The PDK used here is IHP SG13G2 with a modified .lib file: the timing, capacitance and power values were changed, while the .lef, .gds and wire RC files are unchanged. All results below are for the modified .lib, and differ from what the original PDK gives.

==> config.mk <==
export PLATFORM = ihp-sg13g2
export DESIGN_NAME = fetch_pc_sequencer_flat
export DESIGN_NICKNAME = d
export VERILOG_FILES = /design/src/rtl/fetch_pc_sequencer_if.sv /design/src/rtl/fetch_pc_sequencer.sv /design/src/flat_wrapper.sv
export SDC_FILE = /design/constraint.sdc
export NUM_CORES = 1
export LEC_CHECK = 0
export ABC_AREA = 1
export BUFFER_PORTS_ARGS = -buffer_cell sg13g2_buf_2
export CORE_UTILIZATION = 46
export CTS_CLUSTER_SIZE = 4
export DETAILED_ROUTE_END_ITERATION = 10
export LIB_FILES = /design/modified/sg13g2_stdcell_typ_1p20V_25C.lib
export PLACE_DENSITY = 0.9
export SYNTH_ARGS = -nofsm -noshare
export SYNTH_HDL_FRONTEND = slang
export SYNTH_SLANG_ARGS = --single-unit
==> constraint.sdc <==
create_clock -name clk -period 2.62 [get_ports clk]
set_input_delay 0.131 -clock clk [delete_from_list [all_inputs] [get_ports clk]]
set_output_delay 0.131 -clock clk [all_outputs]
set_load 0.02 [all_outputs]
==> src/rtl/fetch_pc_sequencer_if.sv <==
// fetch_pc_sequencer_if: redirect, imem request/response and decode handshake bundle
// master: the fetch sequencer (drives requests, decode outputs, fault)
// slave: the environment (memory, decode, branch resolution)
interface fetch_pc_sequencer_if #(
  parameter int XLEN = 32
);
  logic            redirect_valid;
  logic            pc_input_sel;
  logic [XLEN-1:0] alu_target;
  logic            imem_req_valid;
  logic            imem_req_ready;
  logic [XLEN-1:0] imem_req_addr;
  logic            imem_rsp_valid;
  logic [XLEN-1:0] imem_rsp_data;
  logic            if_valid;
  logic            if_ready;
  logic [XLEN-1:0] if_pc;
  logic [XLEN-1:0] if_instr;
  logic            fetch_fault;
  modport master (
    input  redirect_valid, pc_input_sel, alu_target,
    input  imem_req_ready, imem_rsp_valid, imem_rsp_data, if_ready,
    output imem_req_valid, imem_req_addr, if_valid, if_pc, if_instr, fetch_fault
  );
  modport slave (
    output redirect_valid, pc_input_sel, alu_target,
    output imem_req_ready, imem_rsp_valid, imem_rsp_data, if_ready,
    input  imem_req_valid, imem_req_addr, if_valid, if_pc, if_instr, fetch_fault
  );
endinterface

==> src/rtl/fetch_pc_sequencer.sv <==
// fetch_pc_sequencer: owns the fetch PC, issues single-outstanding imem fetches, hands instructions to decode
// clk, reset_n (async active-low)
// bus.redirect_valid/pc_input_sel/alu_target: resolved next-PC selection
// bus.imem_req_*/imem_rsp_*: instruction memory request and one-cycle response
// bus.if_*: held instruction to decode; bus.fetch_fault: sticky misaligned-redirect fault
module fetch_pc_sequencer #(
  parameter int              XLEN     = 32,
  parameter logic [XLEN-1:0] RESET_PC = '0
) (
  input logic                  clk,
  input logic                  reset_n,
  fetch_pc_sequencer_if.master bus
);
  typedef enum logic [2:0] {S_REQ, S_WAIT, S_DRAIN, S_HOLD, S_FAULT} state_t;
  state_t          state, state_n;
  logic [XLEN-1:0] pc, pc_n, if_pc, if_instr;
  logic            take, bad, cap;
  assign take = bus.redirect_valid & bus.pc_input_sel & (bus.alu_target[1:0] == 2'b00);
  assign bad  = bus.redirect_valid & bus.pc_input_sel & (bus.alu_target[1:0] != 2'b00);
  // reset_n gates the request so the port is quiet while reset is held
  assign bus.imem_req_valid = reset_n & (state == S_REQ) & ~take & ~bad;
  assign bus.imem_req_addr  = pc;
  assign bus.if_valid       = (state == S_HOLD);
  assign bus.if_pc          = if_pc;
  assign bus.if_instr       = if_instr;
  assign bus.fetch_fault    = (state == S_FAULT);
  always_comb begin
    state_n = state;
    pc_n    = pc;
    cap     = 1'b0;
    case (state)
      S_REQ: begin
        pc_n    = take ? bus.alu_target : pc;
        state_n = (!take && bus.imem_req_ready) ? S_WAIT : S_REQ;
      end
      S_WAIT: begin
        pc_n    = take ? bus.alu_target : pc;
        cap     = !take && bus.imem_rsp_valid;
        state_n = take ? (bus.imem_rsp_valid ? S_REQ : S_DRAIN)
                       : (bus.imem_rsp_valid ? S_HOLD : S_WAIT);
      end
      S_DRAIN: begin
        pc_n    = take ? bus.alu_target : pc;
        state_n = bus.imem_rsp_valid ? S_REQ : S_DRAIN;
      end
      S_HOLD: begin
        pc_n    = take ? bus.alu_target : (bus.if_ready ? pc + XLEN'(4) : pc);
        state_n = (take || bus.if_ready) ? S_REQ : S_HOLD;
      end
      default: state_n = S_FAULT;
    endcase
    if (bad) begin
      state_n = S_FAULT;
      pc_n    = pc;
      cap     = 1'b0;
    end
  end
  always_ff @(posedge clk or negedge reset_n) begin
    if (!reset_n) begin
      state    <= S_REQ;
      pc       <= RESET_PC;
      if_pc    <= RESET_PC;
      if_instr <= '0;
    end else begin
      state <= state_n;
      pc    <= pc_n;
      if (cap) begin
        if_pc    <= pc;
        if_instr <= bus.imem_rsp_data;
      end
    end
  end
endmodule

==> src/flat_wrapper.sv <==
// flat-port wrapper written by rule: the top's interface ports become plain ports
module fetch_pc_sequencer_flat 
#(
  parameter int              XLEN     = 32,
  parameter logic [XLEN-1:0] RESET_PC = '0
)
  (clk, reset_n, bus_redirect_valid, bus_pc_input_sel, bus_alu_target, bus_imem_req_ready, bus_imem_rsp_valid, bus_imem_rsp_data, bus_if_ready, bus_imem_req_valid, bus_imem_req_addr, bus_if_valid, bus_if_pc, bus_if_instr, bus_fetch_fault);
  fetch_pc_sequencer_if #(.XLEN(XLEN)) bus_i ();
  input logic clk;
  input logic reset_n;
  input wire logic [$bits(bus_i.redirect_valid)-1:0] bus_redirect_valid;
  input wire logic [$bits(bus_i.pc_input_sel)-1:0] bus_pc_input_sel;
  input wire logic [$bits(bus_i.alu_target)-1:0] bus_alu_target;
  input wire logic [$bits(bus_i.imem_req_ready)-1:0] bus_imem_req_ready;
  input wire logic [$bits(bus_i.imem_rsp_valid)-1:0] bus_imem_rsp_valid;
  input wire logic [$bits(bus_i.imem_rsp_data)-1:0] bus_imem_rsp_data;
  input wire logic [$bits(bus_i.if_ready)-1:0] bus_if_ready;
  output wire logic [$bits(bus_i.imem_req_valid)-1:0] bus_imem_req_valid;
  output wire logic [$bits(bus_i.imem_req_addr)-1:0] bus_imem_req_addr;
  output wire logic [$bits(bus_i.if_valid)-1:0] bus_if_valid;
  output wire logic [$bits(bus_i.if_pc)-1:0] bus_if_pc;
  output wire logic [$bits(bus_i.if_instr)-1:0] bus_if_instr;
  output wire logic [$bits(bus_i.fetch_fault)-1:0] bus_fetch_fault;
  assign bus_i.redirect_valid = bus_redirect_valid;
  assign bus_i.pc_input_sel = bus_pc_input_sel;
  assign bus_i.alu_target = bus_alu_target;
  assign bus_i.imem_req_ready = bus_imem_req_ready;
  assign bus_i.imem_rsp_valid = bus_imem_rsp_valid;
  assign bus_i.imem_rsp_data = bus_imem_rsp_data;
  assign bus_i.if_ready = bus_if_ready;
  assign bus_imem_req_valid = bus_i.imem_req_valid;
  assign bus_imem_req_addr = bus_i.imem_req_addr;
  assign bus_if_valid = bus_i.if_valid;
  assign bus_if_pc = bus_i.if_pc;
  assign bus_if_instr = bus_i.if_instr;
  assign bus_fetch_fault = bus_i.fetch_fault;
  fetch_pc_sequencer #(.XLEN(XLEN), .RESET_PC(RESET_PC)) u_core (.clk(clk), .reset_n(reset_n), .bus(bus_i));
endmodule
==> ihp-sg13g2_excerpts/config.mk <==
# Excerpt of ihp-sg13g2/config.mk
# A value set with ?= is a default, which the design's own settings replace.
export DONT_USE_CELLS += \
sg13g2_lgcp_1 \
sg13g2_sighold \
sg13g2_slgcp_1 \
sg13g2_dfrbp_2
export IO_PLACER_V ?= Metal2
export IO_PLACER_H ?= Metal3
export CORE_MARGIN ?= 17.5
export PLACE_DENSITY ?= 0.65
export MIN_ROUTING_LAYER    ?= Metal2
export MAX_ROUTING_LAYER    ?= Metal5
==> ihp-sg13g2_excerpts/tech.lef <==
# Excerpt of ihp-sg13g2/lef/sg13g2_tech.lef
LAYER Metal1
  TYPE ROUTING ;
  DIRECTION HORIZONTAL ;
  PITCH 0.42 ;
  WIDTH 0.16 ;
END Metal1
LAYER Metal2
  TYPE ROUTING ;
  DIRECTION VERTICAL ;
  PITCH 0.48 ;
  WIDTH 0.20 ;
END Metal2
LAYER Metal3
  TYPE ROUTING ;
  DIRECTION HORIZONTAL ;
  PITCH 0.42 ;
  WIDTH 0.20 ;
END Metal3
LAYER Metal4
  TYPE ROUTING ;
  DIRECTION VERTICAL ;
  PITCH 0.48 ;
  WIDTH 0.20 ;
END Metal4
LAYER Metal5
  TYPE ROUTING ;
  DIRECTION HORIZONTAL ;
  PITCH 0.42 ;
  WIDTH 0.20 ;
END Metal5
# Excerpt of ihp-sg13g2/lef/sg13g2_stdcell.lef
SITE CoreSite
  CLASS CORE ;
  SIZE 0.48 BY 3.78 ;
END CoreSite
==> ihp-sg13g2_excerpts/setRC.tcl <==
# Excerpt of ihp-sg13g2/setRC.tcl
# Resistance in kohm and capacitance in pF, per um of wire. Final timing uses extracted values instead.
set_layer_rc -layer Metal2 -resistance 2.53519E-03 -capacitance 1.69121E-04
set_layer_rc -layer Metal3 -resistance 1.54329E-03 -capacitance 1.82832E-04
set_layer_rc -layer Metal4 -resistance 6.31424E-04 -capacitance 1.66454E-04
set_layer_rc -layer Metal5 -resistance 6.84051E-04 -capacitance 8.57431E-05
set_wire_rc -signal -resistance 2.07259E-03 -capacitance 1.73072E-04
set_wire_rc -clock -resistance 2.48603E-03 -capacitance 1.44812E-04
==> ihp-sg13g2_excerpts/modified/cells.lib <==
/* Modified .lib (not the original IHP SG13G2 values) */
/* Excerpt of the modified library that the flow read. Cells: for some kinds of gate, the type with
   the most total area after synthesis of run 1. Some cells of the worst setup path after layout of
   run 1 are included. Delay tables are given for some arcs of that path, cut to the rows and
   columns near its slews and loads. Where several tables fit an arc's edges, the slowest sets its
   delay; tables that set no delay on this path are left out. The other tables are samples, cut to
   their first index points. Other cells, attributes and tables are omitted. */
/* /design/modified/sg13g2_stdcell_typ_1p20V_25C.lib (modified) */
library (sg13g2_stdcell_typ_1p20V_25C) {
  delay_model : table_lookup;
  capacitive_load_unit (1,pf);
  leakage_power_unit : "1pW";
  time_unit : "1ns";
  voltage_unit : "1V";
  nom_voltage : 1.2;
  power_lut_template (POWER_7x7ds1) {
    variable_1 : input_transition_time;
    variable_2 : total_output_net_capacitance;
  }
  lu_table_template (TIMING_DELAY_7x7ds1) {
    variable_1 : input_net_transition;
    variable_2 : total_output_net_capacitance;
  }
  power_lut_template (passive_POWER_7x1ds1) {
    variable_1 : input_transition_time;
  }
  cell (sg13g2_a21oi_1) {
    area : 9.072;
    cell_leakage_power : 57.2385;
    pin (Y) {
      direction : "output";
      function : "!((A1*A2)+B1)";
      timing () {
        related_pin : "A1";
        timing_sense : negative_unate;
        timing_type : combinational;
        cell_rise (TIMING_DELAY_7x7ds1) {
          index_1 ("0.0186, 0.0966, 0.174");
          index_2 ("0.001, 0.0234, 0.039");
          values ( \
            "0.0623906, 0.237675, 0.357419", \
            "0.0966216, 0.280845, 0.401153", \
            "0.11536, 0.317141, 0.43898" \
          );
        }
      }
      internal_power () {
        related_pin : "B1";
        rise_power (POWER_7x7ds1) {
          index_1 ("0.0186, 0.0966");
          index_2 ("0.001, 0.0234");
          values ( \
            "0.00220478, 0.00264468", \
            "0.00214634, 0.00240001" \
          );
        }
      }
    }
    pin (A1) {
      direction : "input";
      capacitance : 0.00274267;
    }
    pin (A2) {
      direction : "input";
      capacitance : 0.00277504;
    }
    pin (B1) {
      direction : "input";
      capacitance : 0.00261924;
    }
  }
  cell (sg13g2_buf_1) {
    area : 7.2576;
    cell_leakage_power : 49.6426;
    pin (X) {
      direction : "output";
      function : "A";
    }
    pin (A) {
      direction : "input";
      capacitance : 0.00199178;
    }
  }
  cell (sg13g2_buf_8) {
    area : 23.5872;
    pin (X) {
      direction : "output";
      function : "A";
      timing () {
        related_pin : "A";
        timing_sense : positive_unate;
        timing_type : combinational;
        cell_rise (TIMING_DELAY_7x7ds1) {
          index_1 ("0.0966, 0.174, 0.3294");
          index_2 ("0.001, 0.1872, 0.312");
          values ( \
            "0.103046, 0.184465, 0.232554", \
            "0.130104, 0.213682, 0.261668", \
            "0.169228, 0.257716, 0.305314" \
          );
        }
      }
    }
    pin (A) {
      direction : "input";
      capacitance : 0.00753789;
    }
  }
  cell (sg13g2_dfrbpq_1) {
    area : 48.9888;
    cell_leakage_power : 234.837;
    pin (Q) {
      direction : "output";
      function : "IQ";
    }
    pin (CLK) {
      direction : "input";
      capacitance : 0.00282507;
      internal_power () {
        rise_power (passive_POWER_7x1ds1) {
          index_1 ("0.0186, 0.0966, 0.174");
          values ( \
            "0.0208785, 0.0201483, 0.0201982" \
          );
        }
      }
    }
    pin (D) {
      direction : "input";
      capacitance : 0.00144801;
    }
    pin (RESET_B) {
      direction : "input";
      capacitance : 0.00518839;
    }
    ff (IQ,IQN) {
      clear : "RESET_B'";
      clocked_on : "CLK";
      next_state : "D";
    }
  }
  cell (sg13g2_dfrbpq_2) {
    area : 50.8032;
    pin (Q) {
      direction : "output";
      function : "IQ";
      timing () {
        related_pin : "CLK";
        timing_sense : non_unate;
        timing_type : rising_edge;
        cell_rise (TIMING_DELAY_7x7ds1) {
          index_1 ("0.0186, 0.0966, 0.174");
          index_2 ("0.001, 0.0468");
          values ( \
            "0.348356, 0.49763", \
            "0.426458, 0.575713", \
            "0.479887, 0.629108" \
          );
        }
      }
    }
    pin (CLK) {
      direction : "input";
      capacitance : 0.00283464;
    }
    pin (D) {
      direction : "input";
      capacitance : 0.00145175;
    }
    pin (RESET_B) {
      direction : "input";
      capacitance : 0.00523333;
    }
    ff (IQ,IQN) {
      clear : "RESET_B'";
      clocked_on : "CLK";
      next_state : "D";
    }
  }
  cell (sg13g2_inv_1) {
    area : 5.4432;
    cell_leakage_power : 25.2013;
    pin (Y) {
      direction : "output";
      function : "!(A)";
      timing () {
        related_pin : "A";
        timing_sense : negative_unate;
        timing_type : combinational;
        cell_rise (TIMING_DELAY_7x7ds1) {
          index_1 ("0.0186, 0.0966, 0.174");
          index_2 ("0.001, 0.0234");
          values ( \
            "0.0304358, 0.125647", \
            "0.0589534, 0.188521", \
            "0.0731998, 0.238324" \
          );
        }
      }
    }
    pin (A) {
      direction : "input";
      capacitance : 0.00223661;
    }
  }
  cell (sg13g2_mux2_1) {
    area : 18.144;
    cell_leakage_power : 140.413;
    pin (X) {
      direction : "output";
      function : "(!S*A0)+(S*A1)";
      timing () {
        related_pin : "A0";
        timing_sense : positive_unate;
        timing_type : combinational;
        cell_rise (TIMING_DELAY_7x7ds1) {
          index_1 ("0.0186, 0.0966");
          index_2 ("0.001, 0.0234");
          values ( \
            "0.110423, 0.209128", \
            "0.16006, 0.25923" \
          );
        }
      }
      internal_power () {
        related_pin : "S";
        rise_power (POWER_7x7ds1) {
          index_1 ("0.0186, 0.0966, 0.174");
          index_2 ("0.001, 0.0234");
          values ( \
            "0.0157028, 0.0163613", \
            "0.0155448, 0.0161698", \
            "0.0154908, 0.0159934" \
          );
        }
      }
    }
    pin (A0) {
      direction : "input";
      capacitance : 0.00289177;
    }
    pin (A1) {
      direction : "input";
      capacitance : 0.00299999;
    }
    pin (S) {
      direction : "input";
      capacitance : 0.00525232;
    }
  }
  cell (sg13g2_nand2_1) {
    area : 7.2576;
    cell_leakage_power : 33.3107;
    pin (Y) {
      direction : "output";
      function : "!(A*B)";
    }
    pin (A) {
      direction : "input";
      capacitance : 0.0023376;
    }
    pin (B) {
      direction : "input";
      capacitance : 0.00241228;
    }
  }
  cell (sg13g2_nand3_1) {
    area : 9.072;
    pin (Y) {
      direction : "output";
      function : "!(A*B*C)";
      timing () {
        related_pin : "C";
        timing_sense : negative_unate;
        timing_type : combinational;
        cell_fall (TIMING_DELAY_7x7ds1) {
          index_1 ("0.0186, 0.0966");
          index_2 ("0.001, 0.0234");
          values ( \
            "0.0851551, 0.286844", \
            "0.12351, 0.333407" \
          );
        }
      }
    }
    pin (A) {
      direction : "input";
      capacitance : 0.00233261;
    }
    pin (B) {
      direction : "input";
      capacitance : 0.00243769;
    }
    pin (C) {
      direction : "input";
      capacitance : 0.00241313;
    }
  }
  cell (sg13g2_nor2_1) {
    area : 7.2576;
    cell_leakage_power : 57.2172;
    pin (Y) {
      direction : "output";
      function : "!(A+B)";
    }
    pin (A) {
      direction : "input";
      capacitance : 0.00301027;
    }
    pin (B) {
      direction : "input";
      capacitance : 0.00288987;
    }
  }
  cell (sg13g2_nor3_2) {
    area : 16.3296;
    pin (Y) {
      direction : "output";
      function : "!(A+B+C)";
      timing () {
        related_pin : "A";
        timing_sense : negative_unate;
        timing_type : combinational;
        cell_rise (TIMING_DELAY_7x7ds1) {
          index_1 ("0.0186, 0.0966, 0.174");
          index_2 ("0.001, 0.0468");
          values ( \
            "0.0921629, 0.362357", \
            "0.125255, 0.39847", \
            "0.144903, 0.427163" \
          );
        }
      }
    }
    pin (A) {
      direction : "input";
      capacitance : 0.00570209;
    }
    pin (B) {
      direction : "input";
      capacitance : 0.00569428;
    }
    pin (C) {
      direction : "input";
      capacitance : 0.00551613;
    }
  }
  cell (sg13g2_o21ai_1) {
    area : 9.072;
    cell_leakage_power : 48.1232;
    pin (Y) {
      direction : "output";
      function : "!((A1+A2)*B1)";
      timing () {
        related_pin : "A1";
        timing_sense : negative_unate;
        timing_type : combinational;
        cell_rise (TIMING_DELAY_7x7ds1) {
          index_1 ("0.0186, 0.0966");
          index_2 ("0.001, 0.0234");
          values ( \
            "0.133015, 0.445018", \
            "0.189743, 0.509504" \
          );
        }
      }
    }
    pin (A1) {
      direction : "input";
      capacitance : 0.00364127;
    }
    pin (A2) {
      direction : "input";
      capacitance : 0.00360785;
    }
    pin (B1) {
      direction : "input";
      capacitance : 0.0034664;
    }
  }
  cell (sg13g2_xnor2_1) {
    area : 14.5152;
    cell_leakage_power : 93.4882;
    pin (Y) {
      direction : "output";
      function : "!(A^B)";
      timing () {
        related_pin : "A";
        timing_sense : positive_unate;
        timing_type : combinational;
        when : "B";
        cell_fall (TIMING_DELAY_7x7ds1) {
          index_1 ("0.0966, 0.174, 0.3294, 0.6408");
          index_2 ("0.001, 0.0234");
          values ( \
            "0.130215, 0.248507", \
            "0.158812, 0.277687", \
            "0.199884, 0.320082", \
            "0.256793, 0.380933" \
          );
        }
      }
    }
    pin (A) {
      direction : "input";
      capacitance : 0.0053407;
    }
    pin (B) {
      direction : "input";
      capacitance : 0.00483389;
    }
  }
}
Results with the modified .lib:
# Yosys cells after proc, flatten, opt, wreduce, memory -nomap -nowiden
# Index checks and enable logic that the tools add are counted.
# word_totals
reg_bits	99
inputBits	71
output_inout_bits	99
wordCells	42
# op_classes
add_sub_neg	1
eq_ne	6
mux	13
bitwise_logic	8
reduce_logical	10
# ops
op	count
$mux W32	3
$pmux W32 S2	1
$add A32 B3 Y32 const B	1
$pmux W3 S4	1
$and A1 B1 Y1	6
$eq A3 B2 Y1 const B	2
$mux W2	3
$mux W3	2
$reduce_and A4 Y1	1
$reduce_bool A2 Y1	2
$eq A3 B1 Y1 const B	1
$eq A3 B3 Y1 const B	1
$logic_not A3 Y1	1
$mux W1	3
$ne A3 B2 Y1 const B	1
$reduce_or A3 Y1	1
$logic_and A1 B1 Y1	2
$logic_not A2 Y1	1
$ne A2 B1 Y1 const B	1
$not A1 Y1	2
$logic_not A1 Y1	1
$logic_or A1 B1 Y1	1

# Logic depth before layout (Yosys ltp)
# Gate-level depths: netlist of run 1.
# depth
ltp_word	7
depth_mapped	15
depth_no_buf	14

# Worst setup path after synthesis of run 1
# No wires, ideal clock.
# synth_timing
kind	reg-to-reg
start	reg u_core.pc[5] (netlist: u_core.bus.imem_req_addr[5])
end	reg u_core.pc[28] (netlist: u_core.bus.imem_req_addr[28])
setup_time_ns	0.258
arrival_ns	2.598
required_ns	2.362
setup_slack_ns	-0.237
stages_incl_launch_ff	16
path_buffers	2
synth_period_minus_slack_ns	2.857
cell_sequence	dfrbpq_1 > inv_1 > nor3_2 > nand4_1 > nor3_2 > nand4_1 > buf_4 > nor3_2 > nand4_1 > buf_4 > nor3_2 > nand3_1 > xnor2_1 > nand2_2 > nand2_2 > nand2_2
# synth_between
elab_chain_cells	4
# synth_rtl
item	line	text
start, declared	fetch_pc_sequencer.sv:16	logic [XLEN-1:0] pc, pc_n, if_pc, if_instr;
start signal, assigned	fetch_pc_sequencer.sv:66	pc <= pc_n;
$add A32 B3 Y32	fetch_pc_sequencer.sv:47	pc_n = take ? bus.alu_target : (bus.if_ready ? pc + XLEN'(4) : pc);
$mux W32 (2 in a row)	fetch_pc_sequencer.sv:47	
$pmux W32 S2	fetch_pc_sequencer.sv:31	case (state)
# Every way passes these cells. The select of a mux whose other input is x is not followed.
# A chain may end at the register's enable or synchronous reset.

# Final worst setup path of run 1
# layout_timing
start	reg u_core.pc[2] (netlist: u_core.bus.imem_req_addr[2])
end	reg u_core.pc[28] (netlist: u_core.bus.imem_req_addr[28])
# Same word-level chain as after synthesis.

# The excerpt's cells in the synthesized netlist of run 1
# synth_cell_usage
lib_cell	count	area_um2
dfrbpq_1	99	4849.9
mux2_1	36	653.2
a21oi_1	61	553.4
nor2_1	50	362.9
nand2_1	36	261.3
inv_1	46	250.4
o21ai_1	27	244.9
xnor2_1	15	217.7
buf_1	17	123.4
nand3_1	11	99.8
nor3_2	5	81.6
buf_8	2	47.2
types not in the excerpt (9)	53	589.4
all cells	458	8335.1

# Slew, load and delay along the final worst setup path of run 1
# Loads are pin plus wire capacitance. Wire resistance can move a delay away from a plain table lookup.
# layout_path_start
kind	reg-to-reg
launch_clock_arrival_ns	0.3584
# layout_arcs
lib_cell	arc	edges	input_wire_delay_ns	in_slew_ns	fanout	output_load_pF	cell_delay_ns	t_out_ns
dfrbpq_2	CLK -> Q	rise -> rise	0.0000	0.0388	2	0.0091	0.3950	0.7534
nand2_2	B -> Y	rise -> fall	0.0001	0.0691	2	0.0099	0.1041	0.8576
nor3_2	A -> Y	fall -> rise	0.0001	0.0722	2	0.0054	0.1410	0.9988
buf_1	A -> X	rise -> rise	0.0000	0.0950	1	0.0047	0.1024	1.1012
nand4_1	A -> Y	rise -> fall	0.0000	0.0343	1	0.0034	0.1218	1.2231
buf_2	A -> X	fall -> fall	0.0000	0.1205	2	0.0125	0.1326	1.3558
nor3_2	C -> Y	fall -> rise	0.0002	0.0379	1	0.0036	0.0842	1.4402
nand4_1	A -> Y	rise -> fall	0.0000	0.0934	1	0.0048	0.1701	1.6103
buf_2	A -> X	fall -> fall	0.0000	0.1541	2	0.0104	0.1411	1.7515
nor3_2	C -> Y	fall -> rise	0.0001	0.0366	2	0.0083	0.1118	1.8634
nand4_1	A -> Y	rise -> fall	0.0001	0.1393	1	0.0032	0.1672	2.0306
buf_2	A -> X	fall -> fall	0.0000	0.1606	2	0.0096	0.1420	2.1726
nor3_2	C -> Y	fall -> rise	0.0001	0.0357	1	0.0091	0.1163	2.2890
buf_8	A -> X	rise -> rise	0.0001	0.1590	5	0.0288	0.1372	2.4263
nand3_1	C -> Y	rise -> fall	0.0002	0.0369	2	0.0119	0.1928	2.6193
xnor2_1	A -> Y	fall -> fall	0.0001	0.1963	1	0.0073	0.1982	2.8176
nand2_2	A -> Y	fall -> rise	0.0001	0.0938	1	0.0055	0.0700	2.8877
nand2_2	A -> Y	rise -> fall	0.0000	0.0640	1	0.0050	0.0741	2.9618
nand2_2	A -> Y	fall -> rise	0.0000	0.0553	1	0.0025	0.0471	3.0090
# layout_capture
arrival_ns	3.0090
required_ns	2.7367
setup_slack_ns	-0.2723

Results with the modified .lib:
==> results of run 1 <==
## cells in the final DEF (no fill, tap or decap), types with 8 or more instances in the layout
cell and instances:
sg13g2_xnor2_1 15, sg13g2_buf_2 175, sg13g2_buf_1 90, sg13g2_nand2_2 9, sg13g2_nand2_1 34, sg13g2_mux2_1 36, sg13g2_buf_4 14, sg13g2_a21oi_1 56
sg13g2_buf_8 18, sg13g2_nand3_1 11, sg13g2_a21o_1 13, sg13g2_nor2_1 47, sg13g2_a22oi_1 8, sg13g2_inv_1 43, sg13g2_dfrbpq_1 95, sg13g2_o21ai_1 27
## power by group through the flow
stage / sequential [mW] / combinational [mW] / clock [mW]
floorplan: 3.90 / 0.0261 / 0
global placement: 3.89 / 0.129 / 0
detailed placement: 3.89 / 0.133 / 0
CTS: 3.84 / 0.135 / 1.55
global route: 3.84 / 0.145 / 1.61
finish: 3.84 / 0.136 / 1.53
## worst max path at each step
| stage | end | slack (ns) |
|---|---|---|
| floorplan | u_core.bus.imem_req_addr[28] | -0.16 |
| global placement | u_core.bus.imem_req_addr[28] | -0.07 |
| detailed placement | u_core.bus.imem_req_addr[29] | -0.16 |
| CTS | u_core.bus.imem_req_addr[28] | -0.13 |
| global route | u_core.bus.imem_req_addr[28] | -0.41 |
| finish | u_core.bus.imem_req_addr[28] | -0.27 |
## final cells by class
| type | count | area [um2] |
|---|---|---|
| multi-input cells | 286 | 3016 |
| inverters | 48 | 270.3 |
| repair buffers | 267 | 2288 |
| fillers | 882 | 6706 |
| clock buffers | 30 | 580.6 |
| flip-flops and latches | 99 | 4857 |
## kinds of logic after synthesis
family / synth area share (%)
AND/OR/NAND/NOR: 12.50
flip-flops: 58.19
multiplexers: 7.837
XOR/XNOR: 2.612
AO/OA/AOI/OAI: 12.60
buffers and inverters: 6.269
## worst reg2reg max path, stage delays in order (launching register included)
cell,delay [ns]
sg13g2_dfrbpq_2,0.39
sg13g2_nand2_2,0.10
sg13g2_nor3_2,0.14
sg13g2_buf_1,0.10
sg13g2_nand4_1,0.12
sg13g2_buf_2,0.13
sg13g2_nor3_2,0.08
sg13g2_nand4_1,0.17
sg13g2_buf_2,0.14
sg13g2_nor3_2,0.11
sg13g2_nand4_1,0.17
sg13g2_buf_2,0.14
sg13g2_nor3_2,0.12
sg13g2_buf_8,0.14
sg13g2_nand3_1,0.19
sg13g2_xnor2_1,0.20
sg13g2_nand2_2,0.07
sg13g2_nand2_2,0.07
sg13g2_nand2_2,0.05
## timing repair
item	CTS	global route
resized for setup	7	14
endpoints found under the setup margin	9	20
setup buffers	27	7
pin swaps	2	10
## layer usage
| layer | part of all wire, % | routed length [um] | global-route usage, % |
|---|---|---|---|
| Metal5 | 0 | 0 | 0 |
| Metal4 | 4.8 | 949 | 0.3490 |
| Metal3 | 43 | 8525 | 14.26 |
| Metal2 | 52 | 10440 | 23.53 |
## sequential cells by signal (all words and copies together), names as in the netlist
signal and count:
u_core.bus.if_pc 32, u_core.state 3, u_core.bus.if_instr 32, u_core.bus.imem_req_addr 32
## metrics by stage
stage	setup slack [ns]	setup TNS (ns)
6_report	-0.2723	-2.120
5_1_grt	-0.4085	-4.349
4_1_cts	-0.1264	-0.8016
3_5_place_dp	-0.1622	-0.6443
3_3_place_gp	-0.07029	-0.1368
2_1_floorplan	-0.1588	-0.5753
## cell usage after synthesis (all sizes together)
library cell	count
nand2b	6
nand2	43
o21ai	27
buf	25
xnor2	15
nor3	11
mux2	36
a21o	13
nor2	50
inv	48
nor2b	2
nand3	11
a22oi	8
dfrbpq	99
nand4	3
a21oi	61
==> flow_summary.rst, run 1 <==
.. list-table::
   :header-rows: 1

   * - Metric
     - Value
   * - Crit path launch type
     - flop
   * - Number of antenna diodes
     - 0
   * - Worst-margin pin slew
     - roughly 0.34 ns
   * - Total overflow reported by the global router
     - 0
   * - Setup crit end kind
     - flop
   * - 1st-iter DRT viols
     - 240
   * - Cell with the largest stage delay on the worst path
     - sg13g2_dfrbpq_2
   * - Reg-to-Reg End
     - u_core.bus.imem_req_addr[28]
   * - Part of the Yosys area used for sequential elements
     - between 50% and 60%
   * - Vias/cell
     - around 5.8
   * - Layout overhead on the synthesized area
     - 32.11%
   * - Number of nets with antenna violations after routing
     - 0
   * - Worst-case register-to-register setup slack
     - -0.27 ns
   * - Total cell area at the placement stage
     - ~10000 um2
   * - Clock input transition at the sequential cells of the worst setup and hold paths
     - 0.04 ns
   * - Post-Synthesis Cell Area
     - ~8300 um2
   * - Area of the placeable core
     - approximately 18000 um2
   * - Count of unique library cells instantiated by Yosys
     - 21
   * - Crit Reg-Reg Startpoint
     - u_core.bus.imem_req_addr[2]
   * - Worst Hold Margin
     - 0.03627 ns
   * - Die ar.
     - between 20000 and 30000 um2
   * - Height of the die
     - ~170 um
   * - Clock group share of total power
     - about 28%
   * - Cells after Synth
     - 458
   * - Floorplan die width
     - between 150 and 200 um
   * - Iteration count of the initial detailed-routing pass
     - 4
   * - Fin cells
     - 730
   * - Violations in the final reports
     - max-fanout violations, negative setup slack
   * - RSZ-0062 raised after global routing
     - yes
   * - Number of H-tree branching levels
     - 4
   * - Number of buffers created by CTS
     - 17
   * - Crit Path Category
     - flop to flop
   * - Initial cell density of the core
     - between 40% and 50%
   * - Pwr Density
     - 500.4 nW/um2
   * - Yosys warnings
     - 1
   * - Per-cell routed wire length
     - 27.28 um
   * - Final Max Slew Viols
     - 0
   * - Worst clock skew
     - just under 0.01 ns
   * - HPWL reported at the end of detailed placement
     - 15.64 mm
   * - Final Hold Viols
     - 0
   * - Yosys reg bits
     - 99
   * - Master cell of the clock root buffer
     - sg13g2_buf_4
   * - Count of boundary I/O pins
     - 170
   * - Tightest Hold Check Type
     - primary input to flop
   * - Max-fanout violation count
     - 1
   * - Share of power burned in registers
     - a little over two thirds
   * - Final setup viols
     - 12
   * - Gate family responsible for the most delay along the worst path
     - simple AND/OR/NAND/NOR gates
   * - CP Data Arrival Time
     - about 3.0 ns
   * - Net switching power
     - roughly 450 uW
   * - Worst path required time
     - approximately 2.7 ns
   * - Post-detailed-routing wire length
     - between 15 and 20 mm
   * - Endpoint with the worst hold slack
     - u_core.bus.imem_req_addr[2]
   * - Largest cells by area after synthesis
     - sg13g2_dfrbpq_1 (58%), sg13g2_mux2_1 (7.8%), sg13g2_a21oi_1 (6.6%), sg13g2_nor2_1 (4.4%), sg13g2_nand2_1 (3.1%)
   * - Wire length of the first global-routing pass
     - between 20 and 30 mm
   * - Cell type contributing the most total cell area after synthesis
     - sg13g2_dfrbpq_1
   * - Fmax
     - between 300 and 400 MHz
   * - Antenna violations before repair
     - 0
   * - CTS tree
     - done
   * - Number of tap cells inserted
     - 0
   * - Longest Clk Path Bufs
     - 2
   * - Total internal power
     - about 5.1 mW
   * - Vias post-DR
     - about 4200
   * - Static leakage power
     - 295.4 nW
   * - All-layer global routing usage
     - 9.272%
   * - Number of maximum-capacitance constraint violations
     - 0
   * - Total number of placement rows
     - 35
   * - Worst r2r path cells
     - 18
   * - Core Util, Final
     - just over 60%
   * - Cells along the critical path
     - nand2_2 > nor3_2 > buf_1 > nand4_1 > buf_2 > nor3_2 > nand4_1 > buf_2 > nor3_2 > nand4_1 > buf_2 > nor3_2 > buf_8 > nand3_1 > xnor2_1 > nand2_2 > nand2_2 > nand2_2
   * - # placed instances
     - ~680
   * - Mapped Nets
     - approximately 530
   * - Run status
     - complete, but fails checks
   * - Largest fanout of any net on the critical path
     - 5
   * - Number of buffers and inverters on the critical path
     - 5
   * - Worst ir drop on vdd
     - roughly 0.0094 V
   * - Post-layout total power
     - around 5.5 mW
   * - Clk sink count
     - 99
   * - Area share of the largest cell type after synthesis
     - between 50% and 60%
   * - Max-Slew Margin vs Limit
     - 86.31%
   * - Clock network latency to the later pin of the worst-skew pair
     - roughly 0.36 ns
   * - Total non-filler cell area in the finished layout
     - between 10000 and 15000 um2
   * - Final routed DRC violation total
     - 0
   * - Fraction of power consumed by combinational cells
     - 2.5%
   * - Port Buffer Count
     - around 170
   * - Startpoint of the worst hold path
     - bus_alu_target[2]
   * - Share of total power consumed by net switching
     - 8.230%
   * - Final Wtd Congestion
     - about 0.53
   * - Minimum clock period
     - 2.892 ns
   * - Maximum number of pins on one net before global-route repair
     - 17
   * - Layout cell share with drive strength beyond 1
     - about a third
   * - Levels on crit path
     - 18
   * - Final period util
     - 110.4%
   * - Number of cells on the worst hold path
     - 3
   * - Final worst setup slack
     - -0.2723 ns
   * - Net count reported at finish
     - 790
   * - Hold buffers post-CTS
     - 0
   * - Biggest cell delay along the critical path
     - about 0.39 ns
   * - First element of the critical path
     - u_core.bus.imem_req_addr[2]
   * - Number of global-route vias before repair
     - 4345
   * - Average cell area after synthesis
     - 18.20 um2
(Power assumes the default switching activity.)
==> inputs of run 2 (changes only) <==
SETUP_SLACK_MARGIN = 0.1   (was not set)
Results with the modified .lib:
==> run 2 against run 1 <==
- the flow still finishes with violations (max-fanout violations, negative setup slack)
- critical endpoint is now u_core.bus.imem_req_addr[22]
- setup slack worse by 0.11 ns
- critical path depth increased by 1
- maximum frequency down 3.6%
- sequential power is essentially flat
- via count is 2.1% higher
- largest power group unchanged
- routed wire length rose by 1.3%
- cell area grew 1.9%
- final cell count increased by 2.5%
- register-to-register slack got worse by 0.11 ns
- die area is the same
- count of clock-buffer cells in the layout stayed put
==> flow_summary.rst, run 2 (synthesis gave the netlist of run 1 again) <==
.. list-table::
   :header-rows: 1

   * - Metric
     - Value
   * - Run status
     - complete, but fails checks
   * - Violations in the final reports
     - max-fanout violations, negative setup slack
   * - Master cell of the clock root buffer
     - sg13g2_buf_4
   * - Accumulated negative setup slack
     - -4.860 ns (-2.740 ns)
   * - Number of buffers created by CTS
     - 17 (unchanged)
   * - Initial cell density of the core
     - 47.05% (unchanged)
   * - Worst-case register-to-register setup slack
     - -0.38 ns (-0.11 ns)
   * - Final Hold Viols
     - 0 (unchanged)
   * - Clock network latency to the later pin of the worst-skew pair
     - 0.36 ns (about the same)
   * - Highest-count cells in the layout ignoring fill and taps
     - sg13g2_buf_2 (177), sg13g2_buf_1 (103), sg13g2_dfrbpq_1 (95), sg13g2_a21oi_1 (53), sg13g2_nor2_1 (46)
   * - Total cell area at the placement stage
     - 10200 um2 (unchanged)
   * - Final period util
     - 114.6% (+4.2 points)
   * - RSZ-0062 raised after global routing
     - yes
   * - Per-cell routed wire length
     - 26.96 um (-1.2%)
   * - Iteration count of the initial detailed-routing pass
     - 4 (unchanged)
   * - Minimum clock period
     - 3.001 ns (+0.1089 ns)
   * - Height of the die
     - 169.6 um (unchanged)
   * - Vias post-DR
     - 4302 (+2.1%)
   * - Net switching power
     - 455.1 uW (+0.35%)
   * - Crit path launch type
     - flop
   * - Final routed DRC violation total
     - 0 (unchanged)
   * - Share of power burned in registers
     - 69.7% (about the same)
   * - Final Max Slew Viols
     - 0 (unchanged)
   * - Number of nets with antenna violations after routing
     - 0 (unchanged)
   * - Die ar.
     - 28770 um2 (unchanged)
   * - Leading cell type in the layout, fill and taps excluded
     - sg13g2_buf_2
   * - Crit Reg-Reg Startpoint
     - u_core.bus.imem_req_addr[2]
   * - Final setup viols
     - 19 (+7)
   * - Number of cells on the worst hold path
     - 3 (unchanged)
   * - Total internal power
     - 5.057 mW (about the same)
   * - Worst path required time
     - 2.74 ns (about the same)
   * - Maximum number of pins on one net before global-route repair
     - 17 (unchanged)
   * - Number of maximum-capacitance constraint violations
     - 0 (unchanged)
   * - # placed instances
     - 679 (unchanged)
   * - Floorplan die width
     - 169.6 um (unchanged)
   * - Clk sink count
     - 99 (unchanged)
   * - Post-detailed-routing wire length
     - 20.16 mm (+1.3%)
   * - Seq. cell area
     - 4857 um2 (unchanged)
   * - Endpoint with the worst hold slack
     - u_core.bus.imem_req_addr[2]
   * - Max-fanout violation count
     - 1 (unchanged)
   * - Tightest Hold Check Type
     - primary input to flop
   * - Net count reported at finish
     - 808 (+2.3%)
   * - Hold buffers post-CTS
     - 0 (unchanged)
   * - Startpoint of the worst hold path
     - bus_alu_target[2]
   * - Max-Slew Margin vs Limit
     - 85.92% (-0.40 points)
   * - Final worst setup slack
     - -0.3813 ns (-0.1089 ns)
   * - 1st-iter DRT viols
     - 310 (+29%)
   * - Total area of multi-input combinational cells
     - 3046 um2 (+1.0%)
   * - Fraction of power consumed by combinational cells
     - 2.5% (about the same)
   * - Layout overhead on the synthesized area
     - 34.65%
   * - Final Wtd Congestion
     - 0.5319 (unchanged)
   * - Number of tap cells inserted
     - 0 (unchanged)
   * - Setup crit end kind
     - flop
   * - Layout cell share with drive strength beyond 1
     - 33.42% (+0.68 points)
   * - Vias/cell
     - 5.751 (-0.39%)
   * - All-layer global routing usage
     - 9.289% (+0.017 points)
   * - Static leakage power
     - 290.2 nW (-1.8%)
   * - Crit Path Category
     - flop to flop
   * - Fin cells
     - 748 (+2.5%)
   * - Total number of placement rows
     - 35 (unchanged)
   * - Clock input transition at the sequential cells of the worst setup and hold paths
     - 0.04 ns (about the same)
   * - Worst clock skew
     - 0.009082 ns (-0.0005289 ns)
   * - Port Buffer Count
     - 169 (unchanged)
   * - Number of H-tree branching levels
     - 4 (unchanged)
   * - Share of total power consumed by net switching
     - 8.257% (+0.026 points)
   * - Longest Clk Path Bufs
     - 2 (unchanged)
   * - Filler Cell Count
     - 854 (-3.2%)
   * - Largest fanout of any net on the critical path
     - 3 (-2)
   * - Pwr Density
     - 491.1 nW/um2 (-1.9%)
   * - Worst-margin pin slew
     - 0.3531 ns (+0.009916 ns)
   * - Number of antenna diodes
     - 0 (unchanged)
   * - Post-layout total power
     - 5.512 mW (about the same)
   * - Area of the placeable core
     - 17720 um2 (unchanged)
   * - Number of global-route vias before repair
     - 4362 (+0.39%)
   * - Reg-to-Reg End
     - u_core.bus.imem_req_addr[22]
   * - Clock group share of total power
     - 27.8% (about the same)
   * - Fmax
     - 333.2 MHz (-3.6%)
   * - Worst ir drop on vdd
     - 0.006624 V (-29%)
   * - Count of boundary I/O pins
     - 170 (unchanged)
   * - Antenna violations before repair
     - 0 (unchanged)
   * - Wire length of the first global-routing pass
     - 30.00 mm (+0.24%)
   * - CTS tree
     - done
   * - HPWL reported at the end of detailed placement
     - 15.64 mm (unchanged)
   * - Worst r2r path cells
     - 19 (+1)
   * - Total overflow reported by the global router
     - 0 (unchanged)
   * - Total non-filler cell area in the finished layout
     - 11220 um2 (+1.9%)
   * - Core Util, Final
     - 63.35% (+1.2 points)
   * - CP Data Arrival Time
     - 3.12 ns (+0.11 ns)
-- run 2: cell types whose count changed in the layout (fill, tap and decap cells not counted), moves of 3 or more --
cell / previous run / this run
sg13g2_a21oi_1: 56 / 53
sg13g2_a21oi_2: 5 / 8
sg13g2_buf_1: 90 / 103
sg13g2_buf_8: 18 / 21
sg13g2_nand2_1: 34 / 31
sg13g2_nand2_2: 9 / 12
-- run 2: worst max-delay path by stage --
stage               depth (start not counted)                        start                           end  slack, ns
floorplan                                  15  u_core.bus.imem_req_addr[3]  u_core.bus.imem_req_addr[28]      -0.16
global placement                           17  u_core.bus.imem_req_addr[3]  u_core.bus.imem_req_addr[28]      -0.07
detailed placement                         17  u_core.bus.imem_req_addr[3]  u_core.bus.imem_req_addr[29]      -0.16
CTS                                        17  u_core.bus.imem_req_addr[3]  u_core.bus.imem_req_addr[28]      -0.13
global route                               19  u_core.bus.imem_req_addr[2]  u_core.bus.imem_req_addr[22]      -0.54
finish                                     19  u_core.bus.imem_req_addr[2]  u_core.bus.imem_req_addr[22]      -0.38
-- run 2: cell type report --
cell class	instances	share of cell area, %
flip-flops and latches	99	43.28
multi-input cells	286	27.14
repair buffers	285	22.02
clock buffers	30	5.173
inverters	48	2.392
-- run 2: per-layer routing --
| metal | track usage (%) | vias up | routed length, um |
|---|---|---|---|
| Metal1 | - | 2171 | - |
| Metal2 | 23.61 | 1968 | 10430 |
| Metal3 | 14.26 | 163 | 8611 |
| Metal4 | 0.3490 | 0 | 1119 |
| Metal5 | 0 | - | 0 |
-- run 2: worst max-delay path, cell delays in order (launching register included) --
cell             delay, ns
sg13g2_dfrbpq_2       0.40
sg13g2_nand2_2        0.11
sg13g2_nor3_2         0.17
sg13g2_buf_1          0.11
sg13g2_nand4_1        0.13
sg13g2_buf_2          0.13
sg13g2_nor3_2         0.09
sg13g2_nand4_1        0.17
sg13g2_buf_2          0.15
sg13g2_nor3_2         0.12
sg13g2_nand4_1        0.16
sg13g2_buf_2          0.14
sg13g2_buf_1          0.07
sg13g2_buf_2          0.08
sg13g2_buf_8          0.09
sg13g2_nor2_2         0.10
sg13g2_buf_1          0.12
sg13g2_xnor2_1        0.12
sg13g2_a21oi_1        0.13
sg13g2_a21o_1         0.17
-- run 2: metrics by stage --
stage / setup slack [ns] / hold slack (ns)
3_5_place_dp: -0.1622 / 0.4054
6_report: -0.3813 / 0.03601
5_1_grt: -0.5351 / 0.01160
4_1_cts: -0.1264 / 0.01287
3_3_place_gp: -0.07029 / 0.4021
2_1_floorplan: -0.1588 / 0.3188
-- run 2: repair_timing --
action,4_1_cts,5_1_grt
endpoints found under the setup margin,12,22
pin swaps,2,10
setup buffers,29,10
gates resized for setup,8,27
-- run 2: power by group through the flow --
stage / Clock (mW) / Combinational, mW / Sequential (mW)
3_3_place_gp: 0 / 0.129 / 3.89
4_1_cts: 1.55 / 0.135 / 3.84
6_report: 1.53 / 0.136 / 3.84
3_5_place_dp: 0 / 0.133 / 3.89
2_1_floorplan: 0 / 0.0261 / 3.90
5_1_grt: 1.61 / 0.146 / 3.84
==> inputs of run 3 (changes only) <==
==> constraint.sdc (replaced) <==
create_clock -name clk -period 2.62 [get_ports clk]
set_input_delay 0.131 -clock clk [delete_from_list [all_inputs] [get_ports clk]]
set_output_delay 0.131 -clock clk [all_outputs]
set_load 0.005 [all_outputs]
Results with the modified .lib:
==> run 3 against run 2 <==
- the run still ends with max-fanout violations, negative setup slack unresolved
- register-to-register slack better by 0.17 ns
- hold slack better by 0.0023 ns
- die area unchanged
- non-clock buffer count down 34
- flip-flop and latch count unchanged
- combinational power down 5%
- sequential power about the same
- largest cell class unchanged
- critical endpoint is now u_core.bus.imem_req_addr[28]
- clock skew down 0.0035 ns
- power about the same
- count of clock-buffer cells in the layout up 2
- global-route usage down 0.20 points
- critical path type unchanged
- cell area down 3.0%
==> flow_summary.rst, run 3 (synthesis gave the netlist of run 1 again) <==
.. list-table::
   :header-rows: 1

   * - Metric
     - Value
   * - Height of the die
     - 169.6 um (unchanged)
   * - Run status
     - complete, but fails checks
   * - Number of global-route vias before repair
     - 4203 (-3.6%)
   * - Vias post-DR
     - 4155 (-3.4%)
   * - Number of H-tree branching levels
     - 4 (unchanged)
   * - # placed instances
     - 669 (-1.5%)
   * - Fin cells
     - 716 (-4.3%)
   * - Count of boundary I/O pins
     - 170 (unchanged)
   * - HPWL reported at the end of detailed placement
     - 15.58 mm (-0.38%)
   * - Clock input transition at the sequential cells of the worst setup and hold paths
     - 0.04 ns (about the same)
   * - Static leakage power
     - 303.4 nW (+4.6%)
   * - Number of buffers created by CTS
     - 17 (unchanged)
   * - Number of cells on the worst hold path
     - 3 (unchanged)
   * - RSZ-0062 raised after global routing
     - yes
   * - Cell with the largest stage delay on the worst path
     - sg13g2_dfrbpq_2
   * - Clock network latency to the later pin of the worst-skew pair
     - 0.36 ns (about the same)
   * - Max-fanout violation count
     - 1 (unchanged)
   * - Layout overhead on the synthesized area
     - 30.67%
   * - Maximum number of pins on one net before global-route repair
     - 17 (unchanged)
   * - Post-layout total power
     - 5.509 mW (about the same)
   * - Crit Path Category
     - flop to flop
   * - Master cell of the clock root buffer
     - sg13g2_buf_4
   * - Biggest cell delay along the critical path
     - 0.39 ns (about the same)
   * - Antenna violations before repair
     - 0 (unchanged)
   * - Total overflow reported by the global router
     - 0 (unchanged)
   * - CTS tree
     - done
   * - Initial cell density of the core
     - 47.05% (unchanged)
   * - Final period util
     - 108.2% (-6.4 points)
   * - Final worst setup slack
     - -0.2142 ns (+0.1671 ns)
   * - Final routed DRC violation total
     - 0 (unchanged)
   * - Setup crit end kind
     - flop
   * - Worst-case register-to-register setup slack
     - -0.21 ns (+0.17 ns)
   * - Pwr Density
     - 505.8 nW/um2 (+3.0%)
   * - Final setup viols
     - 11 (-8)
   * - Fmax
     - 352.8 MHz (+5.9%)
   * - Final Hold Viols
     - 0 (unchanged)
   * - Cells along the critical path
     - nand2_2 > nor3_2 > nand4_1 > buf_2 > nor3_2 > nand4_1 > buf_2 > nor3_2 > nand4_1 > buf_2 > nor3_2 > buf_1 > nand3_1 > xnor2_1 > nand2_2 > nand2_2 > nand2_2
   * - Number of nets with antenna violations after routing
     - 0 (unchanged)
   * - 1st-iter DRT viols
     - 281 (-9.4%)
   * - Crit path launch type
     - flop
   * - Die ar.
     - 28770 um2 (unchanged)
   * - Number of maximum-capacitance constraint violations
     - 0 (unchanged)
   * - CP Data Arrival Time
     - 2.95 ns (-0.17 ns)
   * - Violations in the final reports
     - max-fanout violations, negative setup slack
   * - Pre-CTS setup slack
     - -0.2064 ns (-0.04414 ns)
   * - Worst clock skew
     - 0.005548 ns (-0.003534 ns)
   * - Clk sink count
     - 99 (unchanged)
   * - Worst path required time
     - 2.73 ns (about the same)
   * - Leading cell type in the layout, fill and taps excluded
     - sg13g2_buf_2
   * - Worst ir drop on vdd
     - 0.006082 V (-8.2%)
   * - Number of tap cells inserted
     - 0 (unchanged)
   * - Net count reported at finish
     - 774 (-4.2%)
   * - Vias/cell
     - 5.803 (+0.90%)
   * - Minimum clock period
     - 2.834 ns (-0.1671 ns)
   * - Max-Slew Margin vs Limit
     - 83.59% (-2.3 points)
   * - Worst r2r path cells
     - 17 (-2)
   * - Longest Clk Path Bufs
     - 2 (unchanged)
   * - Reg-to-Reg End
     - u_core.bus.imem_req_addr[28]
   * - Port Buffer Count
     - 169 (unchanged)
   * - Tightest Hold Check Type
     - primary input to flop
   * - Wire length of the first global-routing pass
     - 29.21 mm (-2.6%)
   * - Highest-count cells in the layout ignoring fill and taps
     - sg13g2_buf_2 (182), sg13g2_dfrbpq_1 (95), sg13g2_buf_1 (70), sg13g2_a21oi_1 (59), sg13g2_nor2_1 (47)
   * - Final Wtd Congestion
     - 0.5354 (+0.66%)
   * - Wire length on Metal2
     - 10.54 mm (+1.1%)
   * - Number of antenna diodes
     - 0 (unchanged)
   * - Area of the placeable core
     - 17720 um2 (unchanged)
   * - Accumulated negative setup slack
     - -1.397 ns (+3.463 ns)
   * - Final Max Slew Viols
     - 0 (unchanged)
   * - Post-detailed-routing wire length
     - 19.81 mm (-1.7%)
   * - Startpoint of the worst hold path
     - bus_alu_target[2]
   * - All-layer global routing usage
     - 9.092% (-0.20 points)
   * - Total length of routed Metal3 wires
     - 8.439 mm (-2.0%)
   * - Layout cell share with drive strength beyond 1
     - 33.80% (+0.38 points)
   * - Endpoint with the worst hold slack
     - u_core.bus.imem_req_addr[2]
   * - Iteration count of the initial detailed-routing pass
     - 4 (unchanged)
   * - Total number of placement rows
     - 35 (unchanged)
   * - Worst-margin pin slew
     - 0.4115 ns (+0.05837 ns)
   * - Largest fanout of any net on the critical path
     - 3 (unchanged)
   * - Filler Cell Count
     - 876 (+2.6%)
   * - Floorplan die width
     - 169.6 um (unchanged)
   * - Crit Reg-Reg Startpoint
     - u_core.bus.imem_req_addr[2]
   * - Per-cell routed wire length
     - 27.67 um (+2.7%)
   * - Routed length on Metal4
     - 830 um (-26%)
[run 3: cell types whose count changed in the layout (fill, tap and decap cells not counted), moves of 5 or more]
cell	before	now
sg13g2_a21oi_1	53	59
sg13g2_buf_1	103	70
sg13g2_buf_2	177	182
sg13g2_a21oi_2	8	2
[run 3: layout make-up]
class	instances	area [um2]	area share, %
Inverter	48	275.8	2.532
Timing Repair Buffer	251	2168	19.91
Sequential cell	99	4857	44.59
Multi-Input combinational cell	286	2996	27.50
Clock buffer	32	595.1	5.464
[run 3: metrics by stage]
stage	area, um2	util, %	hold slack, ns
2_1_floorplan	8344	-	0.3188
3_3_place_gp	10130	57.19	0.4111
3_5_place_dp	10130	57.19	0.4042
4_1_cts	10810	61.02	0.01523
5_1_grt	10890	61.47	0.001725
6_report	10890	61.47	0.03835
[run 3: how the worst max path moves through the flow]
stage                                 from                           end  slack (ns)
6_report       u_core.bus.imem_req_addr[2]  u_core.bus.imem_req_addr[28]       -0.21
5_1_grt        u_core.bus.imem_req_addr[2]  u_core.bus.imem_req_addr[28]       -0.42
4_1_cts        u_core.bus.imem_req_addr[4]  u_core.bus.imem_req_addr[25]       -0.12
3_5_place_dp   u_core.bus.imem_req_addr[4]  u_core.bus.imem_req_addr[28]       -0.21
3_3_place_gp   u_core.bus.imem_req_addr[3]  u_core.bus.imem_req_addr[28]       -0.11
2_1_floorplan  u_core.bus.imem_req_addr[3]  u_core.bus.imem_req_addr[28]       -0.05
[run 3: power by group]
part           total [mW]  switching (mW)  internal (mW)
registers            3.84         0.00614           3.84
logic               0.129          0.0522         0.0767
clock network        1.54           0.380           1.16
total                5.51           0.438           5.07
[run 3: critical path, delay by kind of cell (launching register included)]
kind / cells / cell delay (ns)
simple gates: 12 / 1.50
buf+inv: 4 / 0.55
flops: 1 / 0.39
xor+xnor: 1 / 0.16
[run 3: layer usage]
metal	track usage [%]	up-vias	part of all wire [%]
Metal1	-	2106	-
Metal2	23.34	1914	53
Metal3	13.97	135	43
Metal4	0.09519	0	4.2
Metal5	0	-	0
[run 3: what timing repair did]
action	4_1_cts	5_1_grt
hold buffers	0	0
endpoints found under the setup margin	12	30
resized for setup	7	10
pin swaps	5	6
setup buffers	8	7
